`config.mk`:
```
export PLATFORM = asap7
export DESIGN_NAME = qtps_iq
export DESIGN_NICKNAME = d
export VERILOG_FILES = /design/src/rtl/qtps_iq.sv
export SDC_FILE = /design/constraint.sdc
export NUM_CORES = 1
export LEC_CHECK = 0
export ABC_CLOCK_PERIOD_IN_PS = 380
export BUFFER_PORTS_ARGS = -buffer_cell BUFx4_ASAP7_75t_R
export CORE_ASPECT_RATIO = 1.25
export CORE_MARGIN = 1
export CORE_UTILIZATION = 23
export CORNER = BC
export DETAILED_ROUTE_END_ITERATION = 10
export PLACE_DENSITY = 0.39
export SYNTH_ARGS = -nofsm -noshare
export SYNTH_HDL_FRONTEND = slang
export SYNTH_SLANG_ARGS = --single-unit
```
`constraint.sdc`:
```
# times in ps, capacitances in fF
create_clock -name clk -period 380 [get_ports clk]
set_input_delay 76 -clock clk [delete_from_list [all_inputs] [get_ports clk]]
set_output_delay 76 -clock clk [all_outputs]
set_load 2 [all_outputs]
```
`src/rtl/qtps_iq.sv`:
```
// QTP-S instruction queue IQ0: a register-array circular FIFO between fetch/loader and decode.
// The queue has a valid/ready handshake on both sides, a synchronous flush for redirects, and occupancy status.

package qtpa_pkg;
    localparam int INSTRUCTION_WIDTH = 32;
endpackage

module qtps_iq #(
    parameter int DEPTH = 8,
    parameter int IW    = qtpa_pkg::INSTRUCTION_WIDTH
) (
    input  logic                       clk,
    input  logic                       rst_n,
    input  logic                       flush,
    input  logic                       in_valid,
    input  logic [IW-1:0]              in_instr,
    output logic                       in_ready,
    output logic                       out_valid,
    output logic [IW-1:0]              out_instr,
    input  logic                       out_ready,
    output logic [$clog2(DEPTH+1)-1:0] count,
    output logic                       full,
    output logic                       empty
);

    localparam int PW = (DEPTH > 1) ? $clog2(DEPTH) : 1;
    localparam int CW = $clog2(DEPTH + 1);
    localparam logic [CW-1:0] CNT_FULL = CW'(DEPTH);

    logic [IW-1:0] mem_q [DEPTH];
    logic [IW-1:0] mem_d [DEPTH];
    logic [PW-1:0] wr_ptr_q, wr_ptr_d;
    logic [PW-1:0] rd_ptr_q, rd_ptr_d;
    logic [CW-1:0] count_q, count_d;
    logic          push;
    logic          pop;

    // A push into a full queue is accepted when the head leaves on the same edge.
    always_comb begin
        full      = (count_q == CNT_FULL);
        empty     = (count_q == '0);
        out_valid = !empty && !flush;
        in_ready  = !flush && (!full || out_ready);
        push      = in_valid && in_ready;
        pop       = out_valid && out_ready;
        out_instr = empty ? '0 : mem_q[rd_ptr_q];
        count     = count_q;
    end

    always_comb begin
        mem_d    = mem_q;
        wr_ptr_d = wr_ptr_q;
        rd_ptr_d = rd_ptr_q;
        count_d  = count_q;
        if (push) begin
            mem_d[wr_ptr_q] = in_instr;
        end
        if (flush) begin
            wr_ptr_d = '0;
            rd_ptr_d = '0;
            count_d  = '0;
        end else begin
            if (push) begin
                wr_ptr_d = wr_ptr_q + PW'(1);
            end
            if (pop) begin
                rd_ptr_d = rd_ptr_q + PW'(1);
            end
            case ({push, pop})
                2'b10:   count_d = count_q + CW'(1);
                2'b01:   count_d = count_q - CW'(1);
                default: count_d = count_q;
            endcase
        end
    end

    always_ff @(posedge clk or negedge rst_n) begin
        if (!rst_n) begin
            wr_ptr_q <= '0;
            rd_ptr_q <= '0;
            count_q  <= '0;
        end else begin
            wr_ptr_q <= wr_ptr_d;
            rd_ptr_q <= rd_ptr_d;
            count_q  <= count_d;
        end
    end

    // Storage is not reset; the empty-gated read mux hides stale contents.
    always_ff @(posedge clk) begin
        mem_q <= mem_d;
    end

endmodule

```
# --- Word-level counts from Yosys, hierarchy flattened ---
# Index checks and enable logic that the tools add are counted.
totals:
  ff_bits: 266
  in_bits: 37
  out_inout_bits: 40
op_classes:
  n_addsub: 4
  order_cmp: 3
  n_eq_ne: 3
  mux: 13
  bitwise_logic: 2
  reduce_logical: 13
ops:
  columns: ["operator", "count"]
  rows:
  - ["$bwmux 256", 1]
  - ["$mux 32", 4]
  - ["$bmux 32 s3", 1]
  - ["$demux 32 s3", 1]
  - ["$mux 3", 4]
  - ["$ge 4x4->1 const B", 2]
  - ["$not 3->4", 2]
  - ["$pmux 4 s2", 1]
  - ["$add 3x1->3 const B", 2]
  - ["$logic_and 1x1->1", 5]
  - ["$add 4x1->4 const B", 1]
  - ["$eq 4x4->1 const B", 1]
  - ["$logic_not 4->1", 1]
  - ["$lt 4x1->1 const B", 1]
  - ["$mux 4", 1]
  - ["$reduce_bool 2->1", 2]
  - ["$sub 4x1->4 const B", 1]
  - ["$logic_not 1->1", 3]
  - ["$reduce_bool 3->1", 1]
  - ["$eq 2x1->1 const B", 1]
  - ["$eq 2x2->1 const B", 1]
  - ["$logic_or 1x1->1", 1]

# --- Logic depth before layout (Yosys ltp) ---
# Gate-level depths: netlist of the first run.
depth:
  depth_word: 8
  depth_mapped: 10

# --- Worst setup path after synthesis of the first run ---
# No wires, ideal clock.
synth_timing:
  kind: "flip-flop to flip-flop"
  start: "register count_q[2], in the netlist count[2]"
  end: "register count_q[2], in the netlist count[2]"
  t_arrival_ps: 250.1
  t_required_ps: 374.4
  setup_slack_ps: 124.3
  path_stages_with_launch: 10
  period_less_slack_ps: 255.7
  path_cell_list: "DFFASRHQNx1 NAND3x2 OR2x6 INVx8 OR3x2 NOR2x1 FAx1 AND2x2 AO32x1 OR3x2"
synth_lines:
  columns: ["item", "line", "rtl"]
  rows:
  - ["start: declaration", "34", "logic [CW-1:0] count_q, count_d;"]
  - ["start signal: assignment", "85", "count_q <= count_d;"]
  - ["$logic_not 4->1 (*)", "41", "empty = (count_q == '0);"]
  - ["net empty", "23", "output logic empty"]
  - ["$logic_not 1->1 (*)", "42", "out_valid = !empty && !flush;"]
  - ["$logic_and 1x1->1 (*)", "42", null]
  - ["$logic_and 1x1->1 (*)", "45", "pop = out_valid && out_ready;"]
  - ["$eq 2x1->1 or $eq 2x2->1 (tied branches)", "69", "case ({push, pop})"]
  - ["$pmux 4 s2", "69", null]
  - ["$mux 4", "58", "if (flush) begin"]
# Mark *: on every way through the listed nets, which the timed path passes. The rest lies on a longest branch.
# A chain may end at the register's enable or synchronous reset.

# --- Worst setup path after layout of the first run ---
layout_timing:
  start: "register rd_ptr_q[1]"
  end: "output port out_instr[21]"
layout_via:
  elab_chain_cells: 5
layout_rtl:
  columns: ["item", "line", "rtl"]
  rows:
  - ["start: declaration", "33", "logic [PW-1:0] rd_ptr_q, rd_ptr_d;"]
  - ["start signal: assignment", "84", "rd_ptr_q <= rd_ptr_d;"]
  - ["$not 3->4 (not written as such)", "46", "out_instr = empty ? '0 : mem_q[rd_ptr_q];"]
  - ["$bmux 32 s3", "46", null]
  - ["$mux 32 (not written as such) (2 in a row)", "46", null]
  - ["$mux 32", "46", null]
  - ["end: declaration", "19", "output logic [IW-1:0] out_instr,"]
# Every way passes these cells. The select of a mux whose other input is x is not followed.

==> flow_summary.json, run 1 <==
{
  "crit_path_start": "rd_ptr_q[1]",
  "holdBufCountCts": 0,
  "startpoint_type": "flop",
  "path_class": "flop to output pin",
  "core.rowCount": 117,
  "syn_inst": 1472,
  "rsz0062_at_grt": "false",
  "root_buffer": "BUFx8",
  "drt-total-wl_mm": 5.18,
  "post-place-cells": 1757,
  "wl_per_cell_um": 2.89,
  "postSynthAreaPerCell_um2": 0.127,
  "cts_max_level": 1,
  "vdd_drop_max_v": 0.00395,
  "cp.arrival_ps": 292,
  "end_kind": "output pin",
  "grt_pass1_vias": 11600,
  "grt_pass1_wl_mm": 7.39,
  "ys_types": 33,
  "drc": 0,
  "grt_max_degree": 131,
  "die-height_um": 33.8,
  "seq_area_frac_synth_pct": 42.1,
  "async_flop_share_pct": 3.76,
  "dr.pass1.iters": 3,
  "setup_violations": 0,
  "critPathMaxFanout": 33,
  "area_growth_syn_to_layout_pct": 10.0,
  "fp.dieArea_um2": 928,
  "outcome": "complete, no violations",
  "routabilityCongestion": 0.521,
  "postRouteAntennaNets": 0,
  "dp_hpwl_mm": 3.00,
  "num-nets-final": 1526,
  "portBuffers": 76,
  "track_usage_pct": 6.46,
  "diodes": 0,
  "power.density_nw_per_um2": 16300,
  "clk_latency_ps": 67,
  "grt.overflow.total": 0,
  "hold_violations": 0,
  "cts_tree": "done",
  "finClkSkew_ps": 7.90,
  "core_um2": 802,
  "clkTransAtPathRegs_ps": 16,
  "final_common_cell": "AO21x1",
  "cap_violations": 0,
  "fmax_ghz": 2.71,
  "die_w_um": 27.5,
  "finish.instance_area_um2": 205,
  "yosysWarningCount": 1,
  "clockBufferDepth": 3,
  "start_util_pct": 23.2,
  "dr_total_vias": 13100,
  "mostFrequentLayoutCells": "AO21x1, DFFHQNx1, AOI21x1",
  "hold_class": "primary input to asynchronous set/reset pin",
  "worstPathRequired_ps": 304,
  "finalCritPeriodShare_pct": 97.0,
  "leakage_nw": 127,
  "totalPowerFinal_mw": 3.35,
  "syn_area_um2": 186,
  "placed_area_um2": 197,
  "post-route-min-period_ps": 368,
  "io_pins": 77,
  "synth-seq-cells": 266,
  "cts.sinks": 266,
  "tightest_slew_ps": 174,
  "drive_gt1_share_pct": 23.0,
  "setup_tns_ps": 0,
  "stdcell_count": 1791,
  "relSlewSlack_pct": 45.7,
  "ys.flop_type": "DFFHQNx1",
  "avgViaCountPerCell": 7.32,
  "numCtsBuffers": 17,
  "r2r-start": "count[2]",
  "finalMaxSlewViolations": 0,
  "drtIter0Drc": 258
}
[per-stage QoR]
stage / hold slack (ps) / utilization (%) / worst slack (ps)
4_1_cts: 3.52 / 25.4 / 8.08
6_report: 8.40 / 25.6 / 11.5
5_1_grt: 4.75 / 25.6 / 0.887
3_3_place_gp: 44.3 / 24.6 / 80.4
3_5_place_dp: 44.2 / 24.6 / 79.4
2_1_floorplan: 43.4 / - / 124
[area by class of cell]
type                       instances  area, um2
tap                              293       8.54
timing repair buffer             121       13.4
tie                               10      0.437
inverter                         143       6.40
clock buffer                      24       5.93
multi-input combinational        929       91.0
fill                            3494        597
clock inverter                     5      0.700
sequential                       266       78.4
[path summary, 6_finish.rpt]
| kind | to | depth (start not counted) | slack, ps |
|---|---|---|---|
| setup / recovery | out_instr[21] | 6 | 12 |
| hold / removal | count[3] | 1 | 8 |
| setup reg to reg | count[2] | 9 | 89 |
| hold reg to reg | mem_q[83] | 2 | 45 |
| max in group asynchronous | rd_ptr_q[0] | 1 | 354 |
| min in group clk | mem_q[244] | 2 | 32 |
[cells in the mapped netlist, types with 4 or more instances]
cell / count / area [um2]
NAND2x1: 100 / 8.75
DFFASRHQNx1: 10 / 3.79
AND2x2: 40 / 3.50
OA21x2: 6 / 0.612
BUFx3: 18 / 1.57
OA211x2: 133 / 15.5
AO21x1: 291 / 25.5
AOI21x1: 162 / 18.9
OR3x1: 33 / 2.89
AND3x1: 103 / 9.01
BUFx4f: 4 / 0.467
NOR2x1: 40 / 3.50
DFFHQNx1: 256 / 74.6
BUFx2: 104 / 7.58
INVx1: 141 / 6.17
[layer usage]
| metal | share of wire, % | vias to the layer above | GRT usage [%] | routed length [um] |
|---|---|---|---|---|
| M7 | 0 | - | 0 | 0 |
| M6 | 0 | 0 | 0 | 0 |
| M5 | 1.8 | 0 | 1.04 | 93 |
| M4 | 5.0 | 62 | 1.09 | 258 |
| M3 | 51 | 473 | 14.2 | 2670 |
| M2 | 42 | 7520 | 14.8 | 2160 |
| M1 | - | 5053 | - | - |
[where the power goes]
part | switching (mW) | internal [mW]
sequential | 0.151 | 1.41
clock | 0.413 | 0.440
combinational | 0.413 | 0.525
total | 0.976 | 2.37
[state kept, by name, indices dropped and copies added, names as in the netlist]
signal	flops
wr_ptr_q	3
mem_q	256
count	4
rd_ptr_q	3
[critical path, stage by stage, from the launching register on]
cell         delay, ps
DFFASRHQNx1         40
BUFx3               20
BUFx24              21
OA211x2             49
OR3x1               21
OA211x2             27
BUFx4               20
[kinds of logic (layout without fill, tap and decap cells)]
family                     Yosys count  in the layout  share of synthesized area (%)
AOI/OAI and AO/OA                  594            594                           32.6
adders and majority gates            1              1                          0.110
xor gates and xnor gates             4              4                          0.352
DFF                                266            266                           42.1
other                                1             10                         0.0235
buffers and inverters              276            293                           9.04
and+or+nand+nor                    330            330                           15.8
[what timing repair did]
item,CTS,global route
setup buffers,0,3
resized for setup,0,1
endpoints found under the setup margin,0,8
endpoints found under the hold margin,0,0
(Power assumes the default switching activity.)
==> run 2: changes to the inputs <==
CELL_PAD_IN_SITES_DETAIL_PLACEMENT = 1   (was default)
CELL_PAD_IN_SITES_GLOBAL_PLACEMENT = 2   (was default)
PLACE_DENSITY = 0.52   (was 0.39)
==> run 2 against run 1 <==
The flow now finishes with violations (negative setup slack); non-clock buffer count decreased by 3; power about the same; clock power decreased by 1%; worst setup slack got worse by 21 ps; clock skew decreased by 2.4 ps; clock-buffer cell count increased by 2; final area decreased by 0.55%; critical path type unchanged; critical endpoint is now out_instr[9]; largest power group unchanged.
==> flow_summary.json, run 2 (synthesis results as in run 1) <==
{
  "outcome": "complete, but fails checks",
  "violations": "negative setup slack",
  "multi_input_area_um2": 91.0,
  "dp_hpwl_mm": 3.24,
  "seqCellArea_um2": 78.4,
  "num-nets-final": 1523,
  "routabilityCongestion": 0.520,
  "post-place-cells": 1757,
  "dr.pass1.iters": 4,
  "finClkSkew_ps": 5.50,
  "drc": 0,
  "hold_violations": 0,
  "final_common_cell": "AO21x1",
  "diodes": 0,
  "cts_max_level": 1,
  "totalPowerFinal_mw": 3.34,
  "grt_pass1_wl_mm": 7.88,
  "portBuffers": 76,
  "area_growth_syn_to_layout_pct": 9.39,
  "finalCritPeriodShare_pct": 103,
  "cp.arrival_ps": 314,
  "core.rowCount": 117,
  "stdcell_count": 1787,
  "wl_m3_mm": 2.69,
  "fmax_ghz": 2.57,
  "clkTransAtPathRegs_ps": 13,
  "n_fill_cell": 4010,
  "wl_m2_mm": 2.40,
  "dr_total_vias": 13200,
  "track_usage_pct": 6.85,
  "drive_gt1_share_pct": 22.8,
  "root_buffer": "BUFx8",
  "startpoint_type": "flop",
  "worstPathRequired_ps": 304,
  "drtIter0Drc": 212,
  "tightest_slew_ps": 140,
  "grt_max_degree": 46,
  "fin_ws_ps": -9.66,
  "postRouteAntennaNets": 0,
  "hold_class": "primary input to asynchronous set/reset pin",
  "grt.overflow.total": 0,
  "fp.dieArea_um2": 928,
  "post-route-min-period_ps": 390,
  "rsz0062_at_grt": "true",
  "top_register": "mem_q",
  "setup_violations": 6,
  "avgViaCountPerCell": 7.40,
  "power.density_nw_per_um2": 16400,
  "leakage_nw": 125,
  "cap_violations": 0,
  "die-height_um": 33.8,
  "io_pins": 77,
  "cts_tree": "done",
  "path_class": "flop to output pin",
  "relSlewSlack_pct": 56.2,
  "cts.sinks": 266,
  "critPathMaxFanout": 40,
  "core_um2": 802,
  "finalMaxSlewViolations": 0,
  "mostFrequentLayoutCells": "AO21x1, DFFHQNx1, AOI21x1",
  "die_w_um": 27.5,
  "clockBufferDepth": 3,
  "finish.instance_area_um2": 204,
  "drt-total-wl_mm": 5.40,
  "wl_m4_um": 212,
  "end_kind": "output pin",
  "preCtsSetupSlack_ps": 72.3,
  "wl_per_cell_um": 3.02,
  "grt_pass1_vias": 12500,
  "numCtsBuffers": 17,
  "start_util_pct": 23.2,
  "placed_area_um2": 197,
  "clk_latency_ps": 67,
  "vdd_drop_max_v": 0.00438,
  "largest_reg_flops": 256
}
run 2: stage by stage:
step                      hold WS, ps  TNS (ps)  utilization (%)
after floorplan                  43.4         0                -
after global placement           44.3         0             24.6
after detailed placement         44.3         0             24.6
after CTS                        3.02         0             25.4
after global routing             3.49     -98.3             25.4
final                            8.51     -43.4             25.4
run 2: layout make-up:
class | instances | share of cell area [%]
Clock buffer | 26 | 2.97
Clock inverter | 2 | 0.129
Inverter | 143 | 3.13
Multi-Input combinational cell | 929 | 44.6
Sequential cell | 266 | 38.5
Tap cell | 293 | 4.19
Tie cell | 10 | 0.215
Timing Repair Buffer | 118 | 6.21
run 2: worst paths after layout:
| kind | from | end | slack [ps] | depth (start not counted) |
|---|---|---|---|---|
| worst max-delay path | rd_ptr_q[1] | out_instr[9] | -10 | 6 |
| worst min-delay path | rst_n | count[3] | 9 | 1 |
| worst max register to register | count[2] | count[2] | 88 | 9 |
| worst min register to register | mem_q[204] | mem_q[204] | 45 | 2 |
| max in group asynchronous | rst_n | rd_ptr_q[0] | 356 | 1 |
| min in group clk | in_instr[16] | mem_q[112] | 32 | 2 |
run 2: worst max-delay path, cell delays in order (launching register included):
cell,delay (ps)
DFFASRHQNx1,46
BUFx6f,22
BUFx12f,26
OA211x2,49
OR3x1,20
OA211x2,25
BUFx4,20
run 2: metal layers:
layer  track usage (%)  share of wire (%)
M6                   0                  0
M5                1.09                1.8
M7                   0                  0
M2                16.5                 44
M4               0.943                3.9
M3                14.5                 50
run 2: power breakdown:
group / leakage (nW) / internal (mW) / switching (mW)
Combinational: 79.6 / 0.523 / 0.423
Sequential: 39.4 / 1.41 / 0.148
Clock: 6.04 / 0.437 / 0.406
Total: 125 / 2.37 / 0.977
run 2: what timing repair did:
action / in CTS / in global routing
pin swaps: 0 / 13
hold buffers: 0 / 0
hold endpoints to repair: 0 / 0
cloned: 0 / 0
resized for setup: 3 / 4
endpoints found under the setup margin: 13 / 28
setup buffers: 0 / 2
==> run 3: changes to the inputs <==
ABC_CLOCK_PERIOD_IN_PS = 330   (was 380)
MAX_ROUTING_LAYER = M5   (was default)
PLACE_DENSITY = 0.54   (was 0.52)
SLEW_MARGIN = 10   (was default)
clock period = 330 ps   (was 380 ps; I/O delays follow)
==> run 3 against run 2 <==
First-iteration DRC count up 2.8%; the run still ends with negative setup slack unresolved; sequential power rose by 15%; largest cell class unchanged; critical path type unchanged; critical endpoint is now out_instr[25]; largest power group unchanged; power up 19%.
==> flow_summary.json, run 3 (synthesis results as in run 1) <==
{
  "outcome": "complete, but fails checks",
  "violations": "negative setup slack",
  "cts.sinks": 266,
  "fp.dieArea_um2": 928,
  "fin_ws_ps": -17.2,
  "slowest_stage": "DFFASRHQNx1",
  "io_pins": 77,
  "hold_violations": 0,
  "n_fill_cell": 4043,
  "root_buffer": "BUFx8",
  "largest_reg_flops": 256,
  "postRouteAntennaNets": 0,
  "tightest_slew_ps": 153,
  "r2r_setup_slack_ps": 43,
  "num-nets-final": 1554,
  "post-route-min-period_ps": 347,
  "finalMaxSlewViolations": 0,
  "clkTransAtPathRegs_ps": 15,
  "r2r-start": "count[2]",
  "cp.arrival_ps": 281,
  "clk_latency_ps": 66,
  "stdcell_count": 1819,
  "numCtsBuffers": 17,
  "wl_per_cell_um": 3.18,
  "path_class": "flop to output pin",
  "dp_hpwl_mm": 3.19,
  "worstPathRequired_ps": 264,
  "grt_max_degree": 51,
  "cts_max_level": 1,
  "drtIter0Drc": 218,
  "hold_class": "primary input to asynchronous set/reset pin",
  "max_stage_delay_ps": 43,
  "diodes": 0,
  "setup_violations": 31,
  "portBuffers": 76,
  "drive_gt1_share_pct": 24.6,
  "critPathMaxFanout": 8,
  "vdd_drop_max_v": 0.00502,
  "dr.pass1.iters": 4,
  "preCtsSetupSlack_ps": 43.7,
  "leakage_nw": 139,
  "grt.overflow.total": 0,
  "top_register": "mem_q",
  "core_um2": 802,
  "dr_total_vias": 13600,
  "rsz0062_at_grt": "true",
  "finalCritPeriodShare_pct": 105,
  "drc": 0,
  "die_w_um": 27.5,
  "die-height_um": 33.8,
  "cts_tree": "done",
  "start_util_pct": 23.2,
  "track_usage_pct": 9.38,
  "core.rowCount": 117,
  "post-place-cells": 1761,
  "crit_top_cell": "BUFx12f",
  "mostFrequentLayoutCells": "AO21x1, DFFHQNx1, AOI21x1",
  "power.density_nw_per_um2": 18800,
  "relSlewSlack_pct": 52.1,
  "clockBufferDepth": 3,
  "cap_violations": 0,
  "seqCellArea_um2": 78.4,
  "crit_chain": "BUFx6f, BUFx12f, BUFx12f, BUFx12f, NAND2x1, OA211x2, OR3x1, OA211x2, BUFx6f",
  "grt_pass1_wl_mm": 8.17,
  "grt_pass1_vias": 12400,
  "multi_input_area_um2": 91.1,
  "finClkSkew_ps": 5.91,
  "fmax_ghz": 2.88,
  "end_kind": "output pin",
  "final_common_cell": "AO21x1",
  "startpoint_type": "flop",
  "drt-total-wl_mm": 5.78,
  "worst-r2r-cell-count": 9,
  "avgViaCountPerCell": 7.49,
  "r2r_end": "count[2]",
  "routabilityCongestion": 0.558,
  "area_growth_syn_to_layout_pct": 13.5
}
==> run 3: where the power goes <==
group | switching, mW | internal, mW
logic | 0.514 | 0.664
registers | 0.171 | 1.62
clock network | 0.484 | 0.522
total | 1.17 | 2.80
==> run 3: cell type report <==
class / count / area share (%)
tie: 10 / 0.207
sequential: 266 / 37.1
clock buffer: 24 / 2.89
multi-input combinational: 929 / 43.1
inverter: 143 / 3.03
tap: 293 / 4.04
clock inverter: 5 / 0.255
timing repair buffer: 149 / 9.32
==> run 3: metal layers <==
layer  wire length, um  share of wire [%]  track usage (%)  vias up
M7                   0                  0                -        -
M2                2550                 44             17.2     7978
M6                   0                  0                -        0
M5                  85                1.5            0.986        0
M4                 260                4.5             1.20       73
M1                   -                  -                -     5108
M3                2890                 50             15.4      461
==> run 3: worst max-delay path by stage <==
stage | cells past startpoint | slack (ps) | to | start
floorplan | 9 | 74 | count[2] | count[2]
global placement | 6 | 48 | out_instr[9] | rd_ptr_q[1]
detailed placement | 9 | 44 | count[2] | count[2]
CTS | 7 | -10 | out_instr[18] | rd_ptr_q[0]
global route | 9 | -24 | out_instr[24] | rd_ptr_q[0]
finish | 9 | -17 | out_instr[25] | rd_ptr_q[0]
==> run 3: critical path: cells and delay by family, from the launching register on <==
| family | cells | cell delay [ps] |
|---|---|---|
| AND/OR/NAND/NOR | 2 | 27 |
| flip-flops | 1 | 43 |
| AO/OA/AOI/OAI | 2 | 55 |
| buffers and inverters | 5 | 75 |
==> run 3: what timing repair did <==
action | CTS | global route
setup buffers | 7 | 11
setup endpoints to repair | 32 | 32
pin swaps | 17 | 13
endpoints found under the hold margin | 10 | 0
cloned | 8 | 2
resized for setup | 61 | 28
hold buffers | 1 | 0
==> run 3: stage by stage <==
stage | total power [mW] | area (um2) | hold WS (ps) | util [%] | setup TNS (ps)
finish | 3.97 | 211 | 11.0 | 26.4 | -224
global route | 4.09 | 211 | 7.17 | 26.4 | -495
CTS | 3.97 | 209 | 5.02 | 26.0 | -130
detailed placement | 2.93 | 198 | 44.3 | 24.7 | 0
global placement | 2.92 | 198 | 44.2 | 24.7 | 0
floorplan | 2.72 | 187 | 43.4 | - | 0
